`src/rtl/regfile_wr_arb.sv`:
```
// regfile_wr_arb: arbitrates the single regfile write port between pipeline
// writeback and a buffered multi-cycle unit, with a pending-write scoreboard.
// Optional: define MC_CUT_THROUGH_EN to let an mc result bypass an empty FIFO.
module regfile_wr_arb #(
    parameter int MC_DEPTH = 2,
    parameter int REG_NUM  = 32
) (
    input  logic        cpu_clk_50M,
    input  logic        cpu_rst_n,
    input  logic        wb_we,
    input  logic [4:0]  wb_wa,
    input  logic [31:0] wb_wd,
    input  logic        mc_valid,
    input  logic [4:0]  mc_wa,
    input  logic [31:0] mc_wd,
    output logic        mc_ready,
    input  logic        issue_valid,
    input  logic [4:0]  issue_wa,
    input  logic [4:0]  ra1,
    input  logic        re1,
    input  logic [4:0]  ra2,
    input  logic        re2,
    output logic        stall_req,
    output logic        rf_we,
    output logic [4:0]  rf_wa,
    output logic [31:0] rf_wd
);

    localparam int PW = (MC_DEPTH > 1) ? $clog2(MC_DEPTH) : 1;
    localparam int CW = PW + 1;

    logic [4:0]         fifo_wa_q [MC_DEPTH];
    logic [31:0]        fifo_wd_q [MC_DEPTH];
    logic [PW-1:0]      rd_ptr_q, wr_ptr_q;
    logic [CW-1:0]      cnt_q, cnt_d;
    logic [REG_NUM-1:0] pend_q, pend_d;

    logic        empty, full;
    logic        push, pop, ct, drain;
    logic [4:0]  head_wa, drain_wa;
    logic [31:0] head_wd, drain_wd;

    assign empty   = (cnt_q == '0);
    assign full    = (cnt_q == CW'(MC_DEPTH));
    assign head_wa = fifo_wa_q[rd_ptr_q];
    assign head_wd = fifo_wd_q[rd_ptr_q];

    // A register whose result is being written this cycle is not a hazard
    function automatic logic hit(input logic [4:0] r);
        hit = pend_q[r] && !(drain && (drain_wa == r));
    endfunction

    // Drain selection, FIFO handshake and write-port mux
    always_comb begin
        mc_ready = cpu_rst_n && !full;
        pop      = cpu_rst_n && !wb_we && !empty;
        ct       = 1'b0;
        drain_wa = head_wa;
        drain_wd = head_wd;
`ifdef MC_CUT_THROUGH_EN
        ct = cpu_rst_n && empty && !wb_we && mc_valid;
        if (ct) begin
            drain_wa = mc_wa;
            drain_wd = mc_wd;
        end
`endif
        drain = pop || ct;
        push  = mc_valid && mc_ready && !ct;
        rf_we = 1'b0;
        rf_wa = '0;
        rf_wd = '0;
        if (cpu_rst_n) begin
            if (wb_we) begin
                rf_we = 1'b1;
                rf_wa = wb_wa;
                rf_wd = wb_wd;
            end else if (drain) begin
                rf_we = (drain_wa != 5'd0);
                rf_wa = drain_wa;
                rf_wd = drain_wd;
            end
        end
    end

    // Hazard detection and scoreboard next state
    always_comb begin
        stall_req = cpu_rst_n && (
            (re1 && (ra1 != 5'd0) && hit(ra1)) ||
            (re2 && (ra2 != 5'd0) && hit(ra2)) ||
            (issue_valid && (issue_wa != 5'd0) && pend_q[issue_wa]));
        pend_d = pend_q;
        if (drain && (drain_wa != 5'd0))
            pend_d[drain_wa] = 1'b0;
        if (issue_valid && !stall_req && (issue_wa != 5'd0))
            pend_d[issue_wa] = 1'b1;
        cnt_d = cnt_q;
        if (push && !pop)
            cnt_d = cnt_q + CW'(1);
        else if (pop && !push)
            cnt_d = cnt_q - CW'(1);
    end

    // FIFO storage, pointers and occupancy
    always_ff @(posedge cpu_clk_50M or negedge cpu_rst_n) begin
        if (!cpu_rst_n) begin
            rd_ptr_q <= '0;
            wr_ptr_q <= '0;
            cnt_q    <= '0;
            for (int i = 0; i < MC_DEPTH; i++) begin
                fifo_wa_q[i] <= '0;
                fifo_wd_q[i] <= '0;
            end
        end else begin
            if (push) begin
                fifo_wa_q[wr_ptr_q] <= mc_wa;
                fifo_wd_q[wr_ptr_q] <= mc_wd;
                wr_ptr_q            <= wr_ptr_q + PW'(1);
            end
            if (pop)
                rd_ptr_q <= rd_ptr_q + PW'(1);
            cnt_q <= cnt_d;
        end
    end

    // Pending-write scoreboard register
    always_ff @(posedge cpu_clk_50M or negedge cpu_rst_n) begin
        if (!cpu_rst_n)
            pend_q <= '0;
        else
            pend_q <= pend_d;
    end

endmodule

```
`config.mk`:
```
export PLATFORM = asap7
export DESIGN_NAME = regfile_wr_arb
export DESIGN_NICKNAME = d
export VERILOG_FILES = /design/src/rtl/regfile_wr_arb.sv
export SDC_FILE = /design/constraint.sdc
export NUM_CORES = 1
export LEC_CHECK = 0
export BUFFER_PORTS_ARGS = -buffer_cell BUFx2_ASAP7_75t_R
export CORE_UTILIZATION = 60
export CORNER = BC
export DETAILED_ROUTE_END_ITERATION = 16
export HOLD_SLACK_MARGIN = 2.0
export PLACE_DENSITY = 0.85
export SKIP_LAST_GASP = 1
export SLEW_MARGIN = 30
export SYNTH_ARGS = -nofsm -noshare
export SYNTH_HDL_FRONTEND = slang
export SYNTH_SLANG_ARGS = --single-unit
```
`constraint.sdc`:
```
# times in ps, capacitances in fF
create_clock -name cpu_clk_50M -period 410 [get_ports cpu_clk_50M]
set_clock_uncertainty 15 [all_clocks]
set_input_delay 20.5 -clock cpu_clk_50M [delete_from_list [all_inputs] [get_ports cpu_clk_50M]]
set_output_delay 20.5 -clock cpu_clk_50M [all_outputs]
set_load 2 [all_outputs]
```
==> metrics.cfg, run 1 <==
[power]
power_density_mw_per_mm2=17700
leakagePower_uw=0.0657
peakVddDrop_v=0.00593

[global_routing]
grt-ovfl-total=0
grt_max_degree=114
grt_pass1_wl_mm=4.12
grtUsageTotal_pct=13.9
grt_pass1_vias=8366

[floorplanning]
io_pins=136
rows=48
start_util_pct=60.9
dieArea_um2=227
die_width_um=15.1
core_area_um2=169
die_y_um=15.1

[sta]
grt_setup_unrepaired=false
hold_viol_final=0
setup_violations=0
tightest_slew_ps=222
drv_slew=0
min_period_ps=348
fmax_ghz=2.88
maxSlewHeadroom_pct=30.6
finalCritPeriodShare_pct=84.8
setup_tns_ps=0

[setup_path]
cp_slowest_cell=AO32x1
cp_cell_sequence=AND2x2 -> AOI21x1 -> XNOR2x2 -> AND4x1 -> AND3x1 -> OR4x1 -> AO32x1 -> AO32x1 -> BUFx2
critPathMaxStageDelay_ps=69
crit_top_cell=AO32x1
critPathKind=flip-flop to flip-flop
cp-endpoint=pend_q[31]
rrSetupSlack_ps=62
cp_data_arrival_time_ps=370
r2r_cells=9
endpoint_kind=flip-flop
cp_max_fo=31
worstPathRequired_ps=433
r2r-end=pend_q[31]
start_kind=flip-flop
crit_path_start=rd_ptr_q
r2r_start=rd_ptr_q

[cells_and_area]
layout.nets=1258
area_growth_syn_to_layout_pct=26.7
final_cell_area_um2=130
n_antenna_cell=0
layout-drive-gt1-share_pct=39.0
final_common_cell=BUFx2
layout_common_cells=BUFx2 (298), AO21x1 (126), DFFASRHQNx1 (109), TIEHIx1 (109), NOR2x1 (80)

[routing]
wl_m2_um=838
drt_iter0_drc=387
ant_nets=0
vias=9193
wire_per_inst_um=2.07
wl_m3_mm=1.33
drt_pre_antenna_iters=4
wirelength_mm=2.62
drc=0
via_per_inst=7.28
m4_length_um=373

[cts]
cts.root.buffer_cell=BUFx4
cts_buffers=9
htreeDepth=3
worst_skew_pair.late_latency_ps=51
postCtsSetupBuffers=0
clk_pin_slew_ps=25
clockBufferDepth=2
cts_tree=built
cts_sinks=109

[synth]
syn_area_um2=103
ys_types=28
synth-seq-area-share_pct=40.2
netlist_instances=799
synth-seq-cells=109
avgSynthCellArea_um2=0.129
ys_warn_count=1

[placement]
placed_cell_area_um2=116
io_buffers=135
dpl.hpwl_mm=1.70
gp_congestion=0.611

[run_status]
status=finished, final reports clean

[job]
max-cap-violations=0

[worst_hold_path]
hold_class=input pin to async pin

==> flip-flops by register name, indices dropped and copies added (netlist names) <==
signal / cells
cnt_q: 2
fifo_wa_q: 10
fifo_wd_q: 64
pend_q: 31
rd_ptr_q: 1
wr_ptr_q: 1
==> critical path, delay by kind of cell (launching register included) <==
kind | cells | cell delay [ps]
xor gates and xnor gates | 1 | 27
AOI/OAI and AO/OA | 3 | 123
buffers and inverters | 1 | 14
DFF | 1 | 65
and+or+nand+nor | 4 | 80
==> timing repair <==
| action | CTS | global route |
|---|---|---|
| resized for setup | 0 | 0 |
| endpoints found under the setup margin | 0 | 0 |
| hold buffers | 163 | 1 |
| hold endpoints to repair | 132 | 1 |
==> cells in the mapped netlist <==
cell / n / area, µm²
INVx1: 78 / 3.41
OR4x1: 5 / 0.510
OAI21x1: 1 / 0.117
OR5x1: 3 / 0.350
BUFx2: 45 / 3.28
OA21x2: 14 / 1.43
OA211x2: 23 / 2.68
XNOR2x2: 15 / 2.41
INVx2: 1 / 0.0583
AOI21x1: 9 / 1.05
OR2x2: 8 / 0.700
AND4x1: 3 / 0.306
BUFx3: 14 / 1.22
AND2x2: 63 / 5.51
NAND2x1: 70 / 6.12
AOI22x1: 1 / 0.146
NAND3x1: 1 / 0.160
NOR2x1: 81 / 7.09
AND5x1: 2 / 0.233
AO32x1: 69 / 8.05
OA33x2: 6 / 0.875
BUFx6f: 3 / 0.437
INVx3: 2 / 0.146
DFFASRHQNx1: 109 / 41.3
AND3x1: 30 / 2.62
AO21x1: 126 / 11.0
OR3x1: 16 / 1.40
TIEHIx1: 1 / 0.0437
==> report_power, final <==
group,switching [µW],internal [µW],total [µW]
registers,171,684,856
clock network,144,89.8,233
logic,576,637,1210
total,891,1410,2300
==> per-stage QoR <==
step	total power, µW	hold slack (ps)	worst slack [ps]	utilization [%]	std cells
after global placement	1930	19.8	87.4	68.6	1081
after detailed placement	1940	19.9	83.5	68.6	1081
after CTS	2270	2.24	69.8	76.7	1260
after global routing	2370	2.37	55.7	77.2	1263
final	2300	2.95	62.4	77.2	1263
after floorplan	1780	-11.4	148	-	907
==> how the worst min path moves through the flow <==
stage / from / to / slack, ps / cells past startpoint
3_3_place_gp: cpu_rst_n / cnt_q[1] / 20 / 1
3_5_place_dp: cpu_rst_n / cnt_q[1] / 20 / 1
5_1_grt: mc_wa[1] / fifo_wa_q[1] / 2 / 5
4_1_cts: mc_wd[8] / fifo_wd_q[40] / 2 / 5
2_1_floorplan: cpu_rst_n / cnt_q[0] / -11 / 0
6_report: cpu_rst_n / fifo_wd_q[6] / 3 / 5
==> logic make-up (layout without fill, tap and decap cells) <==
family                    count (synthesis)  after routing  share of synthesized area [%]
xor gates and xnor gates                 15             15                           2.34
other                                     1            109                         0.0426
and+or+nand+nor                         282            282                           24.3
AOI/OAI and AO/OA                       249            249                           24.7
buffers and inverters                   143            403                           8.33
DFF                                     109            109                           40.2
==> layout make-up <==
type / instances / area (µm²)
Fill cell: 783 / 38.5
Inverter: 81 / 3.62
Clock buffer: 11 / 1.33
Clock inverter: 5 / 0.481
Tie cell: 109 / 4.77
Tap cell: 96 / 2.80
Timing Repair Buffer: 306 / 23.0
Multi-Input combinational cell: 546 / 52.8
Sequential cell: 109 / 41.3
==> metal layers <==
layer / share of wire, % / up-vias / track usage [%]
M1: - / 3380 / -
M2: 32 / 4880 / 31.3
M3: 51 / 850 / 29.0
M4: 14 / 83 / 3.72
M5: 2.9 / 0 / 3.53
M6: 0 / 0 / 0
M7: 0 / - / 0
Power figures use the tool's default switching activity.
==> run 2: changes to the inputs <==
- CORE_UTILIZATION: 60 -> 58
- PLACE_DENSITY: 0.85 -> 0.83
- clock period: 410 -> 340 ps (I/O delays scaled with it)
==> metrics.cfg, run 2 (synthesized netlist as in run 1, its figures left out) <==
[cells_and_area]
largest_reg_flops=64
reg_top3=fifo_wd_q: 64 flops, pend_q: 31 flops, fifo_wa_q: 10 flops
regArea_um2=41.3
fillers=816
layout_common_cells=BUFx2 (303), AO21x1 (126), DFFASRHQNx1 (109), TIEHIx1 (109), NOR2x1 (80)
n_antenna_cell=0
area_growth_syn_to_layout_pct=27.0
final_common_cell=BUFx2
top_register=fifo_wd_q
multi_input_area_um2=52.8
layout.nets=1265
layout-drive-gt1-share_pct=39.3

[sta]
holdWs_ps=-10.3
setup_violations=0
fmax_ghz=3.04
drv_slew=0
timing.final.ws_setup_ps=10.6
tightest_slew_ps=235
finalCritPeriodShare_pct=96.9
hold_viol_final=18
grt_setup_unrepaired=false
maxSlewHeadroom_pct=26.5
min_period_ps=329
setup_tns_ps=0

[cts]
worst_skew_pair.late_latency_ps=51
cts_sinks=109
postCtsSetupBuffers=0
clockBufferDepth=2
cts.root.buffer_cell=BUFx4
htreeDepth=3
cts_hold_buf=169
cts_buffers=9
clk_pin_slew_ps=24
cts_tree=built
cts_resized=0

[setup_path]
worstPathRequired_ps=308
critPathMaxStageDelay_ps=62
r2r_start=rd_ptr_q
endpoint_kind=primary output
rrSetupSlack_ps=28
r2r-end=pend_q[30]
crit_path_start=rd_ptr_q
crit_family=buffers and inverters
start_kind=flip-flop
crit_buf_inv=2
cp_max_fo=65
crit_cells=5
cp-endpoint=rf_wd[28]
critPathKind=flip-flop to primary output
cp_data_arrival_time_ps=297
cp_cell_sequence=BUFx3 -> NOR2x1 -> AO21x1 -> AO32x1 -> BUFx2
cp_slowest_cell=DFFASRHQNx1
r2r_cells=10

[placement]
place_ws_ps=47.8
dpl.hpwl_mm=1.72
io_buffers=135
gp_congestion=0.608

[floorplanning]
die_y_um=15.3
rows=48
core_area_um2=171
dieArea_um2=234
die_width_um=15.3
start_util_pct=59.9
io_pins=136

[global_routing]
grt_pass1_vias=8758
grtUsageTotal_pct=14.3
grt-ovfl-total=0
grt_max_degree=149
grt_pass1_wl_mm=4.26

[routing]
wirelength_mm=2.75
m4_length_um=402
wl_m3_mm=1.42
ant_nets=0
drc=0
wl_m2_um=797
wire_per_inst_um=2.17
vias=9394
drt_iter0_drc=330
via_per_inst=7.40
drt_pre_antenna_iters=4

[run_status]
status=complete, but fails checks
failed_checks=hold timing

[job]
max-cap-violations=0

[power]
leakagePower_uw=0.0653
peakVddDrop_v=0.00891
power_density_mw_per_mm2=21200

[worst_hold_path]
hold_class=input pin to async pin

run 2: changes by cell type in the layout (fill, tap and decap cells not counted):
cell / before / now
INVx5: 3 / 1
CKINVDCx5p33: 0 / 1
BUFx16f: 2 / 0
BUFx2: 298 / 303
BUFx12: 1 / 0
CKINVDCx6p67: 0 / 1
BUFx3: 4 / 8
run 2: cell type report:
class	instances	area share [%]
Timing Repair Buffer	313	17.7
Inverter	81	2.77
Sequential cell	109	31.7
Tap cell	96	2.15
Clock inverter	5	0.726
Clock buffer	10	0.838
Tie cell	109	3.65
Multi-Input combinational cell	546	40.5
run 2: worst min-delay path by stage:
stage | from | to | slack (ps) | cells after the start
finish | cpu_rst_n | fifo_wd_q[41] | -10 | 3
CTS | cpu_rst_n | cnt_q[0] | 3 | 3
global route | cpu_rst_n | cnt_q[0] | 2 | 3
global placement | mc_wd[24] | fifo_wd_q[24] | 18 | 2
detailed placement | mc_wd[21] | fifo_wd_q[21] | 18 | 2
floorplan | cpu_rst_n | cnt_q[0] | -15 | 0
run 2: stage by stage:
stage / instance area, µm² / util, % / hold slack [ps] / total power [µW] / cells
floorplan: 107 / - / -14.9 / 2140 / 907
global placement: 116 / 67.7 / 17.8 / 2320 / 1085
detailed placement: 116 / 67.7 / 18.0 / 2340 / 1085
CTS: 130 / 76.1 / 3.17 / 2720 / 1269
global route: 130 / 76.1 / 2.14 / 2840 / 1269
finish: 130 / 76.1 / -10.3 / 2770 / 1269
run 2: layer usage:
metal,track usage (%),share of wire [%]
M6,0.111,0.036
M7,0,0.036
M5,4.91,4.7
M4,3.78,15
M2,29.9,29
M3,31.1,52
run 2: power by group:
group | internal (µW) | switching [µW]
clock | 90.2 | 176
sequential | 826 | 205
combinational | 766 | 706
run 2: tightest hold or removal path, cell delays in order:
cell and delay [ps]:
BUFx2 11, BUFx3 13, BUFx6f 44
